## src/rtl/fifo_pkg.sv

```systemverilog
// Shared widths and the lane-ordering helper for the byte-to-word packer
// and the 32-bit FIFO it feeds.
package fifo_pkg;

  localparam int WORD_W = 32;
  localparam int BYTE_W = 8;
  localparam int LANES  = 4;
  localparam int CNT_W  = 16;
  localparam int LANE_W = $clog2(LANES);

  typedef logic [LANE_W-1:0] lane_t;
  typedef logic [BYTE_W-1:0] byte_t;
  typedef logic [WORD_W-1:0] word_t;
  typedef logic [CNT_W-1:0]  count_t;

  // Lane k of 'lanes' sits at bits [8k+7:8k]; big-endian mirrors lane 0 to the top byte.
  function automatic word_t order_lanes(input word_t lanes, input bit big_endian);
    word_t w;
    w = '0;
    for (int k = 0; k < LANES; k++) begin
      if (big_endian)
        w[(LANES-1-k)*BYTE_W +: BYTE_W] = lanes[k*BYTE_W +: BYTE_W];
      else
        w[k*BYTE_W +: BYTE_W] = lanes[k*BYTE_W +: BYTE_W];
    end
    return w;
  endfunction

endpackage

```

## src/rtl/word_packer.sv

```systemverilog
// Packs a byte stream into 32-bit words for a downstream FIFO.
// Define WORD_PACKER_FLUSH_EN to add the flush port for zero-padded partial words.
module word_packer
  import fifo_pkg::*;
#(
  parameter int BIG_ENDIAN = 0
) (
  input  logic              clk,
  input  logic              rst,
  input  logic              in_valid,
  input  logic [BYTE_W-1:0] in_data,
  output logic              in_ready,
`ifdef WORD_PACKER_FLUSH_EN
  input  logic              flush,
`endif
  input  logic              full,
  output logic              w_en,
  output logic [WORD_W-1:0] data_in,
  output logic [CNT_W-1:0]  word_count
);

  localparam int ASM_W = (LANES - 1) * BYTE_W;

  lane_t             cnt;
  logic [ASM_W-1:0]  asm_reg;
  word_t             word_reg;
  logic              word_valid;
  count_t            count_q;

  logic              accept;
  logic              slot_free;
  logic              last_lane;
  logic              load_full;
  logic              load_flush;
  logic              ready_base;
  word_t             lanes_merged;

  assign w_en       = word_valid & ~full;
  assign data_in    = word_reg;
  assign word_count = count_q;

  assign slot_free  = ~word_valid | w_en;
  assign last_lane  = (cnt == lane_t'(LANES - 1));
  assign ready_base = ~(word_valid & ~w_en & last_lane);
  assign accept     = in_valid & in_ready;
  assign load_full  = accept & last_lane;

  // Unfilled lanes of asm_reg are always zero, which gives flush its padding for free.
  always_comb begin
    lanes_merged = {{BYTE_W{1'b0}}, asm_reg};
    for (int k = 0; k < LANES; k++) begin
      if (accept && cnt == lane_t'(k))
        lanes_merged[k*BYTE_W +: BYTE_W] = in_data;
    end
  end

`ifdef WORD_PACKER_FLUSH_EN
  logic flush_pend;
  logic has_partial;
  logic flush_req;
  logic set_pend;

  assign has_partial = accept ? ~last_lane : (cnt != '0);
  assign flush_req   = flush | flush_pend;
  assign load_flush  = flush_req & has_partial & slot_free;
  assign set_pend    = flush & has_partial & ~slot_free;
  assign in_ready    = ready_base & ~flush_pend;

  // Pending flush blocks new bytes so the padded word holds exactly what was flushed.
  always_ff @(posedge clk) begin
    if (rst)
      flush_pend <= 1'b0;
    else if (load_flush)
      flush_pend <= 1'b0;
    else if (set_pend)
      flush_pend <= 1'b1;
  end
`else
  assign load_flush = 1'b0;
  assign in_ready   = ready_base;
`endif

  always_ff @(posedge clk) begin
    if (rst) begin
      cnt        <= '0;
      asm_reg    <= '0;
      word_reg   <= '0;
      word_valid <= 1'b0;
      count_q    <= '0;
    end else begin
      // A load on the same edge as a write keeps word_valid high: back-to-back words.
      if (load_full | load_flush) begin
        word_reg   <= order_lanes(lanes_merged, BIG_ENDIAN != 0);
        word_valid <= 1'b1;
        cnt        <= '0;
        asm_reg    <= '0;
      end else begin
        if (w_en)
          word_valid <= 1'b0;
        if (accept) begin
          cnt     <= cnt + 1'b1;
          asm_reg <= lanes_merged[ASM_W-1:0];
        end
      end
      if (w_en)
        count_q <= count_q + 1'b1;
    end
  end

endmodule

```

## config.mk

```make
export PLATFORM = asap7
export DESIGN_NAME = word_packer
export DESIGN_NICKNAME = d
export VERILOG_FILES = /design/src/rtl/fifo_pkg.sv /design/src/rtl/word_packer.sv
export SDC_FILE = /design/constraint.sdc
export NUM_CORES = 1
export LEC_CHECK = 0
export BUFFER_PORTS_ARGS = -buffer_cell BUFx2_ASAP7_75t_R
export CAP_MARGIN = 0
export CORE_UTILIZATION = 55
export CORNER = WC
export CTS_BUF_LIST = BUFx4_ASAP7_75t_R BUFx8_ASAP7_75t_R BUFx16f_ASAP7_75t_R
export DETAILED_ROUTE_END_ITERATION = 16
export PLACE_DENSITY = 0.92
export REMOVE_ABC_BUFFERS = 1
export SKIP_LAST_GASP = 1
export SLEW_MARGIN = 20
export SYNTH_ARGS = -nofsm -noshare
export SYNTH_HDL_FRONTEND = slang
export SYNTH_SLANG_ARGS = --single-unit
```

## constraint.sdc

```tcl
# times in ps, capacitances in fF
create_clock -name clk -period 550 [get_ports clk]
set_input_delay 82.5 -clock clk [delete_from_list [all_inputs] [get_ports clk]]
set_output_delay 82.5 -clock clk [all_outputs]
set_load 3 [all_outputs]
```

* Word level (Yosys, flattened, before mapping)
Cells that the tools add are included.
Storage, ports and cells: input bits 12, word-level logic and storage cells 31, bits in registers 75
Cells by class: reduce and logical (&&, ||, !) cells 7, multiplexer cells 6, bitwise operators 8, equality and inequality tests 3, $add $sub $neg 2
Operators with widths (number):
- 8-bit 2-to-1 mux | 4
- 16-bit by 1-bit adder with 16-bit output (second input constant) | 1
- 1-bit bitwise AND | 5
- 2-bit == test (second input constant) | 2
- 1-bit logical AND | 4
- 1-bit NOT | 3
- 2-bit by 1-bit adder with 2-bit output (second input constant) | 1
- 2-bit by 1-bit == test with 1-bit output (second input constant) | 1
- 2-bit logical NOT | 1
- 1-bit 2-to-1 mux | 2
- 2-bit nonzero test | 1
- 2-bit OR reduction | 1

* Depth between registers and ports, before layout
Gate-level depths: netlist of the first run.
depth after elaboration 9, gate-level depth with buffers 6

* Worst setup path before layout of the first run
Ideal clock, no wire load.
kind flip-flop to flip-flop, start point register cnt[0], end point register word_reg[10], in the netlist data_in[10], path buffers 2, arrival 370.2 ps, period minus slack after synthesis 399.9 ps, cell stages (with the launch flop) 7, slack 150.1 ps, path through DFFHQNx1 OR2x2 AO211x2 OR2x2 BUFx2 BUFx2 OAI22x1
Between the ends: cells in the longest elaborated chain, start to end 6, elaborated cells between the ends (all ways) 8, those cells by class 2 x eq/ne; 1 x mux; 4 x bitwise; 1 x reduce/logical
RTL lines:
- start: declaration | line word_packer.sv:24 | lane_t cnt;
- start signal: assignment | line word_packer.sv:101 | cnt <= cnt + 1'b1;
- 2-bit == test | line word_packer.sv:43 | assign last_lane = (cnt == lane_t'(LANES - 1));
- 1-bit bitwise AND | line word_packer.sv:44 | assign ready_base = ~(word_valid & ~w_en & last_lane);
- 1-bit NOT | line word_packer.sv:44
- 1-bit bitwise AND | line word_packer.sv:45 | assign accept = in_valid & in_ready;
- 1-bit logical AND | line word_packer.sv:52 | if (accept && cnt == lane_t'(k))
- 8-bit 2-to-1 mux | line word_packer.sv:52
- end signal: assignment | line word_packer.sv:93 | word_reg <= order_lanes(lanes_merged, BIG_ENDIAN != 0);
- end: declaration | line word_packer.sv:26 | word_t word_reg;
Several ways; a longest one is shown, not always the timed one. A chain may end at the register's enable or synchronous reset.

* Worst setup path in the final report of the first run
start point register cnt[0], end point register word_reg[7], in the netlist data_in[7]
The elaborated chain is that of the path after synthesis.

==> out/qor.csv, run 1 <==
metric,value,unit
post_cts_resize_count,0,
critical_path_required,614,ps
timing_max_transition_violations_final,0,
worstSkewPairLatency,91,ps
num_antenna_cells,0,
die_w,11.2,um
hold-worst-slack,9.39,ps
largest_register_ff_count,32,
cp_max_fo,16,
worst_setup_path_end_kind,register,
period_minus_slack,424,ps
gp_congestion,0.526,
m3RoutedLength,364,um
proportion_of_layout_cells_with_a_drive_suffix_above_1,34.8,%
synth_sequential_area_ratio,47.3,%
num_rows,33,
drt_drc_violations_left,0,
cts.htree.levels,3,
design.core.area,81.3,um2
critical_path.max_stage_delay,133,ps
critical_path_cell_by_cell,BUFx2 -> AND3x1 -> NAND2x1 -> OA21x2 -> OAI22x1,
worst-setup-path-type,reg -> reg,
post_synth_num_cell_types,28,
cts.root.buffer_cell,BUFx4_ASAP7_75t_R,
clk_pin_slew,35,ps
setup.reg_to_reg.worst_slack,126,ps
yosys.area.top_type_share,47.3,%
wl_m4,54,um
max-vdd-ir-drop,0.00208,V
critical_path.reg2reg.startpoint,cnt[0]$_SDFFE_PP0P_,
p_leak,0.716,uW
timing.critical_path.from_type,register,
min_path_type,in -> reg,
post_cts_hold_buffer_count,0,
grt_pass1_wl,1240,um
post_route_setup_slack,126,ps
outcome,"finished, final reports clean",
cts_sinks,75,
cts_tree,built,
drt-vias-per-instance,6.42,
syn2layout_area_growth,14.1,%
syn-cell-area,46.2,um2
rsz_0062_raised_after_global_routing,false,
syn_avg_cell_area,0.131,um2
via_count,2993,
yosys.area_share.adder,0,%
tritoncts.num_buffers,9,
timing.critical_path.arrival,489,ps
port_buffers,61,
initial_standard_cell_utilization_of_the_core,56.8,%
clock_skew,5.45,ps
nNetsFinal,407,
route.layer.m2.wl,282,um
synth_simple_gate_area_share,17.8,%
chipHeight,11.2,um
relSlewSlack,33.1,%
worstRegToRegCells,5,
io_pins,62,
post_synth_inst_count,353,
average_detailed_routed_wire_length_per_instance,1.60,um
cp-endpoint,data_in[7]$_SDFFE_PP0P_,
ys_flop_type,DFFHQNx1_ASAP7_75t_R,
yosys_register_bits,75,
netlist_top_cells_area,"DFFHQNx1_ASAP7_75t_R 47%, OAI22x1_ASAP7_75t_R 6.0%, INVx1_ASAP7_75t_R 6.0%, NAND2x1_ASAP7_75t_R 5.5%, OA211x2_ASAP7_75t_R 4.3%",
tns,0,ps
crit_path_top_delay_cell,AND3x1_ASAP7_75t_R,
die_area,125,um2
r2r-end,data_in[7]$_SDFFE_PP0P_,
cts_post_setup_buffers_inserted,0,
timing.final.setup_violations,0,
synth_common_cells,"75 x DFFHQNx1_ASAP7_75t_R, 63 x INVx1_ASAP7_75t_R, 29 x NAND2x1_ASAP7_75t_R, 26 x BUFx2_ASAP7_75t_R, 21 x NOR2x1_ASAP7_75t_R",
power_density,5080,mW/mm2
dp_hpwl,544,um
overflow,0,
postRouteWirelength,745,um
leading_cell_type_by_number_of_instances_after_synthesis,DFFHQNx1_ASAP7_75t_R,
cts_buffer_depth,2,
firstDrtPassIters,2,
vias_in_the_first_global_route,2897,
largest_family_of_logic_cells_by_synthesized_area,compound AO/OA/AOI/OAI gates,
asyncSetResetFlopFracSynth,0,%
hold_viol,0,
timing.fmax,2360,MHz
synth-compound-area-share,22.1,%
detail_route.iter0.violations,56,
synth-warning-count,1,
maxCapViolCount,0,
preCtsSetupSlack,107,ps
ant_nets,0,
slew_at_the_pin_with_the_worst_max_slew_slack,214,ps
pin_count_of_the_biggest_net_entering_global_routing,31,
post-route-period-util,77.1,%
timing.critical_path.from,cnt[0]$_SDFFE_PP0P_,
synth-xor-area-share,0.694,%
groute.usage.overall,7.71,%
synth_top_area_cell,DFFHQNx1_ASAP7_75t_R,
[metal layers]
layer  part of all wire (%)  track usage (%)
M2                       38             15.7
M3                       49             15.5
M4                      7.2             2.47
M5                      5.8             4.05
M6                        0                0
M7                        0                0
[cell families (layout without fill, tap and decap cells)]
logic type,Yosys count,in the layout
XOR/XNOR,2,2
AND/OR/NAND/NOR,92,92
buffers and inverters,98,145
flip-flops,75,75
AO/OA/AOI/OAI,86,86
[power breakdown]
part           switching (uW)  total [uW]  internal [uW]
logic                    13.5        23.2           9.15
clock network            45.3         112           67.0
registers                1.31         132            131
total                    60.2         268            207
[per-stage QoR]
stage,cell area (um2),instances,power [uW],utilization (%)
3_5_place_dp,50.2,450,161,61.7
5_1_grt,52.7,466,273,64.8
4_1_cts,52.7,466,268,64.8
2_1_floorplan,43.4,318,155,-
3_3_place_gp,50.2,450,160,61.7
6_report,52.7,466,268,64.8
[worst min path at each step]
stage | depth (start not counted) | startpoint | slack (ps) | to
after floorplan | 1 | rst | 74 | word_valid$_SDFFE_PP0P_
after global placement | 1 | data_in[1]$_SDFFE_PP0P_ | 77 | data_in[1]$_SDFFE_PP0P_
after detailed placement | 1 | data_in[0]$_SDFFE_PP0P_ | 78 | data_in[0]$_SDFFE_PP0P_
after CTS | 2 | rst | 8 | word_valid$_SDFFE_PP0P_
after global routing | 2 | rst | 6 | word_valid$_SDFFE_PP0P_
final | 2 | rst | 9 | word_valid$_SDFFE_PP0P_
[worst max-delay path, delay by kind of cell (launching register included)]
family	cells	cell delay, ps
AND/OR/NAND/NOR	2	165
buffers and inverters	1	64
AO/OA/AOI/OAI	2	64
flip-flops	1	103
[final cells by class]
type                    count  area, um2
fillers                   416       28.6
repair buffers             66       4.90
clock buffers              14       2.38
clock inverters             2      0.131
inverters                  63       2.76
well taps                  66       1.92
multi-input cells         180       18.7
flip-flops and latches     75       21.9
[layout by cell type (no fill, tap or decap)]
cell type | Yosys | layout
AND2x2_ASAP7_75t_R | 7 | 7
DFFHQNx1_ASAP7_75t_R | 75 | 75
BUFx3_ASAP7_75t_R | 6 | 1
BUFx4_ASAP7_75t_R | 0 | 9
AND3x1_ASAP7_75t_R | 9 | 9
OR3x2_ASAP7_75t_R | 1 | 1
AND3x2_ASAP7_75t_R | 2 | 2
BUFx2_ASAP7_75t_R | 26 | 64
NAND2x1_ASAP7_75t_R | 29 | 29
AO211x2_ASAP7_75t_R | 1 | 1
BUFx6f_ASAP7_75t_R | 2 | 1
OR2x2_ASAP7_75t_R | 6 | 6
BUFx16f_ASAP7_75t_R | 0 | 4
OR4x1_ASAP7_75t_R | 1 | 1
AO21x1_ASAP7_75t_R | 10 | 10
OA21x2_ASAP7_75t_R | 19 | 19
AOI211x1_ASAP7_75t_R | 1 | 1
INVx3_ASAP7_75t_R | 0 | 1
NAND2x2_ASAP7_75t_R | 1 | 1
INVx1_ASAP7_75t_R | 63 | 63
AOI21x1_ASAP7_75t_R | 4 | 4
OR3x1_ASAP7_75t_R | 13 | 13
NOR2x1_ASAP7_75t_R | 21 | 21
BUFx8_ASAP7_75t_R | 0 | 1
OA211x2_ASAP7_75t_R | 17 | 17
OR4x2_ASAP7_75t_R | 1 | 1
XNOR2x2_ASAP7_75t_R | 2 | 2
OAI22x1_ASAP7_75t_R | 19 | 19
AO32x1_ASAP7_75t_R | 1 | 1
OR5x1_ASAP7_75t_R | 1 | 1
OAI21x1_ASAP7_75t_R | 14 | 14
INVx2_ASAP7_75t_R | 0 | 1
No activity file was read; power rests on OpenSTA's default activity.
==> run 2, diff against run 1 <==
- ABC_AREA: default -> 1
- CORE_UTILIZATION: 55 -> 51
- PLACE_DENSITY: 0.92 -> 0.89
- clock period: 550 -> 360 ps (I/O delays scaled with it)
==> out/qor.csv, run 2 <==
metric,value,unit,change
outcome,"finished, final reports clean",,
slew_at_the_pin_with_the_worst_max_slew_slack,136,ps,-77.8 ps
sequential_cell_area,21.9,um2,unchanged
overflow,0,,unchanged
initial_standard_cell_utilization_of_the_core,52.8,%,-4.0 points
ys_flop_type,DFFHQNx1_ASAP7_75t_R,,
yosys_register_bits,75,,unchanged
min_path_type,in -> reg,,
critical_path.reg2reg.startpoint,word_valid$_SDFFE_PP0P_,,
pin_count_of_the_biggest_net_entering_global_routing,26,,-16%
timing.critical_path.from_type,register,,
detail_route.iter0.violations,45,,-20%
ant_nets,0,,unchanged
chipHeight,11.8,um,+5.3%
global_route.peak_usage_layer,M3,,
netlist_top_cells_area,"DFFHQNx1_ASAP7_75t_R 45%, OA21x2_ASAP7_75t_R 10%, NOR2x1_ASAP7_75t_R 7.2%, OAI21x1_ASAP7_75t_R 5.8%, OAI22x1_ASAP7_75t_R 5.7%",,
num_rows,35,,+6.1%
die_area,138,um2,+11%
cp_max_fo,2,,-14
timing.critical_path.arrival,305,ps,-184 ps
synth_sequential_area_ratio,45.1,%,-2.2 points
cts.root.buffer_cell,BUFx4_ASAP7_75t_R,,
cts_buffer_depth,2,,unchanged
design.core.area,91.9,um2,+13%
synth_top_area_cell,DFFHQNx1_ASAP7_75t_R,,
groute.usage.overall,8.10,%,+0.38 points
largest_register_ff_count,32,,unchanged
relSlewSlack,57.5,%,+24 points
synth_common_cells,"75 x DFFHQNx1_ASAP7_75t_R, 56 x INVx1_ASAP7_75t_R, 49 x OA21x2_ASAP7_75t_R, 40 x NOR2x1_ASAP7_75t_R, 29 x AND2x2_ASAP7_75t_R",,
die_w,11.8,um,+5.3%
syn_avg_cell_area,0.132,um2,+0.71%
worstSkewPairLatency,96,ps,+5 ps
timing_max_transition_violations_final,0,,unchanged
cts_sinks,75,,unchanged
nNetsFinal,472,,+16%
m4_usage,3.48,%,+1.0 points
grt_util_m2,16.4,%,+0.74 points
drt_drc_violations_left,0,,unchanged
clk_pin_slew,38,ps,+3 ps
vias_in_the_first_global_route,3224,,+11%
power,369,uW,+38%
average_detailed_routed_wire_length_per_instance,1.68,um,+4.9%
timing.critical_path.from,word_valid$_SDFFE_PP0P_,,
grt_pass1_wl,1440,um,+16%
via_count,3333,,+11%
p_leak,0.828,uW,+16%
syn-cell-area,48.5,um2,+5.0%
synth-warning-count,1,,unchanged
post_synth_inst_count,368,,+4.2%
port_buffers,61,,unchanged
firstDrtPassIters,3,,+1
rsz_0062_raised_after_global_routing,true,,
layout.cells.most_common_list,"81 x BUFx2_ASAP7_75t_R, 75 x DFFHQNx1_ASAP7_75t_R, 54 x INVx1_ASAP7_75t_R, 49 x OA21x2_ASAP7_75t_R, 39 x NOR2x1_ASAP7_75t_R",,
proportion_of_layout_cells_with_a_drive_suffix_above_1,44.3,%,+9.6 points
post_synth_num_cell_types,24,,-14%
power_density,6240,mW/mm2,+23%
postRouteWirelength,897,um,+20%
final_common_cell,BUFx2_ASAP7_75t_R,,
dp_hpwl,654,um,+20%
gp_congestion,0.543,,+3.4%
timing.fmax,2790,MHz,
asyncSetResetFlopFracSynth,0,%,unchanged
tns,0,ps,unchanged
drt-vias-per-instance,6.23,,-3.0%
cts_tree,built,,
leading_cell_type_by_number_of_instances_after_synthesis,DFFHQNx1_ASAP7_75t_R,,
clock_skew,6.46,ps,+1.01 ps
combined_area_of_the_multi_input_logic_cells,22.7,um2,+21%
max-vdd-ir-drop,0.00263,V,+26%
cts.htree.levels,3,,unchanged
yosys.area.top_type_share,45.1,%,-2.2 points
hold_start,rst,,
critical_path_required,306,ps,-308 ps
period_minus_slack,359,ps,
tritoncts.num_buffers,9,,unchanged
syn2layout_area_growth,21.9,%,
io_pins,62,,unchanged
worst-setup-path-type,reg -> out,,
hold_viol,0,,unchanged
post-route-period-util,99.6,%,
globalRoutem3Util,17.0,%,+1.5 points
maxCapViolCount,0,,unchanged
timing.final.setup_violations,0,,unchanged
nFillCells,439,,+5.5%
num_antenna_cells,0,,unchanged
worst_setup_path_end_kind,output port,,
## run 2: final timing paths
kind              slack (ps)  depth (start not counted)                  endpoint
hold / removal             9                          2  data_in[11]$_SDFFE_PP0P_
hold reg to reg           75                          1   data_in[6]$_SDFFE_PP0P_
setup / recovery           1                          4                  in_ready
setup reg to reg          11                          6  data_in[27]$_SDFFE_PP0P_
## run 2: worst max-delay path: stages (launching register included)
cell                  delay [ps]
DFFHQNx1_ASAP7_75t_R          90
NOR2x1_ASAP7_75t_R            28
BUFx2_ASAP7_75t_R             39
NAND2x2_ASAP7_75t_R           20
BUFx3_ASAP7_75t_R             34
## run 2: final cells by class
type / count / share of cell area, %
multi-input cells: 217 / 38.5
clock inverters: 6 / 1.26
well taps: 70 / 3.45
clock buffers: 10 / 2.10
inverters: 58 / 4.44
flip-flops and latches: 75 / 37.0
repair buffers: 99 / 13.2
## run 2: routing by layer
layer  routed length [um]  part of all wire, %  vias up
M2                    332                   37     1770
M4                     87                  9.7       32
M1                      -                    -     1370
M3                    451                   50      161
M6                      0                    0        0
M7                      0                    0        -
M5                     25                  2.8        0
## run 2: timing repair
action | 4_1_cts | 5_1_grt
gates resized for setup | 2 | 13
cloned | 0 | 0
pin swaps | 1 | 3
setup endpoints to repair | 4 | 28
hold buffers | 5 | 3
hold endpoints to repair | 5 | 3
setup buffers | 1 | 7
## run 2: logic make-up (layout without fill, tap and decap cells)
family | count (synthesis) | after routing | synth area share [%]
and+or+nand+nor | 113 | 113 | 21.9
DFF | 75 | 75 | 45.1
buffers and inverters | 76 | 173 | 8.27
AOI/OAI and AO/OA | 104 | 104 | 24.7
## run 2: per-stage QoR
stage	instances	worst slack, ps	hold slack [ps]	area (um2)	util [%]
finish	535	1.49	8.58	59.1	64.3
CTS	525	-0.772	0.157	58.0	63.1
detailed placement	503	2.31	75.7	55.5	60.4
global placement	503	11.3	75.3	55.5	60.4
global route	535	-14.2	2.00	59.1	64.3
floorplan	350	-166	47.0	47.1	-
## run 2: report_power, final
group	internal (uW)	total (uW)	switching (uW)
clock network	57.1	131	73.8
registers	199	201	1.95
logic	15.5	36.5	20.4
==> run 3, diff against run 2 <==
- CTS_CLUSTER_DIAMETER: default -> 10
- MAX_ROUTING_LAYER: default -> M5
==> out/qor.csv, run 3 (synthesized netlist as in run 2, its figures left out) <==
metric,value,unit,change
num_antenna_cells,0,,unchanged
timing.critical_path.arrival,302,ps,-2 ps
placement.cell_area,55.5,um2,unchanged
num_rows,35,,unchanged
final_common_cell,BUFx2_ASAP7_75t_R,,
proportion_of_layout_cells_with_a_drive_suffix_above_1,44.4,%,+0.12 points
cts.htree.levels,3,,unchanged
io_pins,62,,unchanged
hold_viol,0,,unchanged
post-route-period-util,99.0,%,-0.60 points
layout.cells.most_common_list,"84 x BUFx2_ASAP7_75t_R, 75 x DFFHQNx1_ASAP7_75t_R, 54 x INVx1_ASAP7_75t_R, 49 x OA21x2_ASAP7_75t_R, 39 x NOR2x1_ASAP7_75t_R",,
critical_path.reg2reg.startpoint,word_valid$_SDFFE_PP0P_,,
hold-worst-slack,6.47,ps,-2.11 ps
r2r-end,data_in[25]$_SDFFE_PP0P_,,
period_minus_slack,356,ps,-2.17 ps
average_detailed_routed_wire_length_per_instance,1.68,um,about the same
timing.fmax,2810,MHz,+0.61%
die_w,11.8,um,unchanged
power_density,6640,mW/mm2,+6.4%
worstRegToRegCells,6,,unchanged
place_inst,503,,unchanged
clk_pin_slew,37,ps,about the same
hold-path-cell-count,2,,unchanged
rsz_0062_raised_after_global_routing,true,,
dp_hpwl,658,um,+0.60%
max-vdd-ir-drop,0.00296,V,+12%
clock_skew,5.98,ps,-0.488 ps
min_path_type,in -> reg,,
firstDrtPassIters,4,,+1
critical_path_required,306,ps,about the same
syn2layout_area_growth,22.4,%,
drt-vias-per-instance,6.19,,-0.64%
worst-setup-path-type,reg -> out,,
via_count,3318,,-0.45%
grt_pass1_wl,1450,um,+0.90%
gp_congestion,0.578,,+6.4%
cts_sinks,75,,unchanged
combined_area_of_the_multi_input_logic_cells,22.7,um2,unchanged
outcome,"finished, final reports clean",,
design.core.area,91.9,um2,unchanged
timing_max_transition_violations_final,0,,unchanged
maxCapViolCount,0,,unchanged
preCtsSetupSlack,0.950,ps,-1.36 ps
vias_in_the_first_global_route,3188,,-1.1%
tritoncts.num_buffers,9,,unchanged
pin_count_of_the_biggest_net_entering_global_routing,26,,unchanged
cts_tree,built,,
timing.critical_path.from_type,register,,
detail_route.iter0.violations,44,,-2.2%
layout.cells.non_filler,536,,+0.19%
setup.reg_to_reg.worst_slack,7,ps,-3 ps
p_leak,0.837,uW,+1.1%
largest_register_ff_count,32,,unchanged
hold_start,in_data[5],,
postRouteWirelength,898,um,+0.11%
timing.final.setup_violations,0,,unchanged
nNetsFinal,473,,+0.21%
port_buffers,61,,unchanged
relSlewSlack,58.9,%,+1.5 points
final_area,59.3,um2,+0.42%
worst_setup_path_end_kind,output port,,
slew_at_the_pin_with_the_worst_max_slew_slack,131,ps,-4.70 ps
overflow,0,,unchanged
nFillCells,449,,+2.3%
cts.root.buffer_cell,BUFx4_ASAP7_75t_R,,
chipHeight,11.8,um,unchanged
drt_drc_violations_left,0,,unchanged
worstSkewPairLatency,93,ps,-3 ps
cts_buffer_depth,2,,unchanged
sequential_cell_area,21.9,um2,unchanged
min_to,data_in[29]$_SDFFE_PP0P_,,
die_area,138,um2,unchanged
groute.usage.overall,10.6,%,+2.5 points
post_route_setup_slack,3.66,ps,+2.17 ps
initial_standard_cell_utilization_of_the_core,52.8,%,unchanged
cp_max_fo,2,,unchanged
ant_nets,0,,unchanged
==> run 3: changes by cell type in the layout (fill, tap and decap cells not counted) <==
cell | before | now
BUFx16f_ASAP7_75t_R | 1 | 3
BUFx2_ASAP7_75t_R | 81 | 84
BUFx3_ASAP7_75t_R | 12 | 10
BUFx4_ASAP7_75t_R | 9 | 10
BUFx5_ASAP7_75t_R | 0 | 1
BUFx6f_ASAP7_75t_R | 6 | 5
CKINVDCx5p33_ASAP7_75t_R | 1 | 0
INVx2_ASAP7_75t_R | 3 | 5
INVx3_ASAP7_75t_R | 3 | 0
INVx5_ASAP7_75t_R | 2 | 0
INVx6_ASAP7_75t_R | 0 | 1
==> run 3: how the worst max path moves through the flow <==
stage	start	end	slack, ps	cells past startpoint
3_5_place_dp	cnt[1]$_SDFFE_PP0P_	data_in[20]$_SDFFE_PP0P_	0.9	7
6_report	word_valid$_SDFFE_PP0P_	in_ready	4	4
5_1_grt	word_valid$_SDFFE_PP0P_	in_ready	-11	4
2_1_floorplan	cnt[1]$_SDFFE_PP0P_	data_in[0]$_SDFFE_PP0P_	-166	6
4_1_cts	cnt[1]$_SDFFE_PP0P_	data_in[17]$_SDFFE_PP0P_	-3	7
3_3_place_gp	cnt[1]$_SDFFE_PP0P_	data_in[21]$_SDFFE_PP0P_	11	7
==> run 3: power breakdown <==
part / switching, uW / internal [uW]
Sequential: 1.93 / 199
Clock: 70.2 / 85.6
Combinational: 20.5 / 15.6
==> run 3: timing repair <==
item | CTS | global route
pin swaps | 1 | 3
resized for setup | 1 | 13
setup buffers | 1 | 9
gates cloned | 0 | 0
hold endpoints to repair | 1 | 6
hold buffers | 1 | 6
endpoints found under the setup margin | 5 | 27
==> run 3: worst max-delay path: stages (launching register included) <==
cell	delay [ps]
DFFHQNx1_ASAP7_75t_R	89
NOR2x1_ASAP7_75t_R	28
BUFx2_ASAP7_75t_R	38
NAND2x2_ASAP7_75t_R	21
BUFx3_ASAP7_75t_R	33
==> run 3: layout make-up <==
| class | count | share of cell area, % |
|---|---|---|
| Multi-Input combinational cell | 217 | 38.3 |
| Sequential cell | 75 | 36.9 |
| Timing Repair Buffer | 100 | 13.2 |
| Inverter | 58 | 4.42 |
| Tap cell | 70 | 3.44 |
| Clock buffer | 13 | 3.34 |
| Clock inverter | 3 | 0.393 |
==> run 3: layer usage <==
layer  wire length, um  global-route usage [%]
M2                 345                    17.2
M3                 445                    16.9
M4                  80                    3.13
M5                  26                    2.18
M6                   0                       -
M7                   0                       -
==> run 3: through the flow <==
step | setup TNS (ps) | total power, uW | util (%)
floorplan | -6805 | 232 | -
global placement | 0 | 242 | 60.4
detailed placement | 0 | 243 | 60.4
CTS | -10.4 | 392 | 63.0
global route | -29.5 | 402 | 64.6
finish | 0 | 394 | 64.6
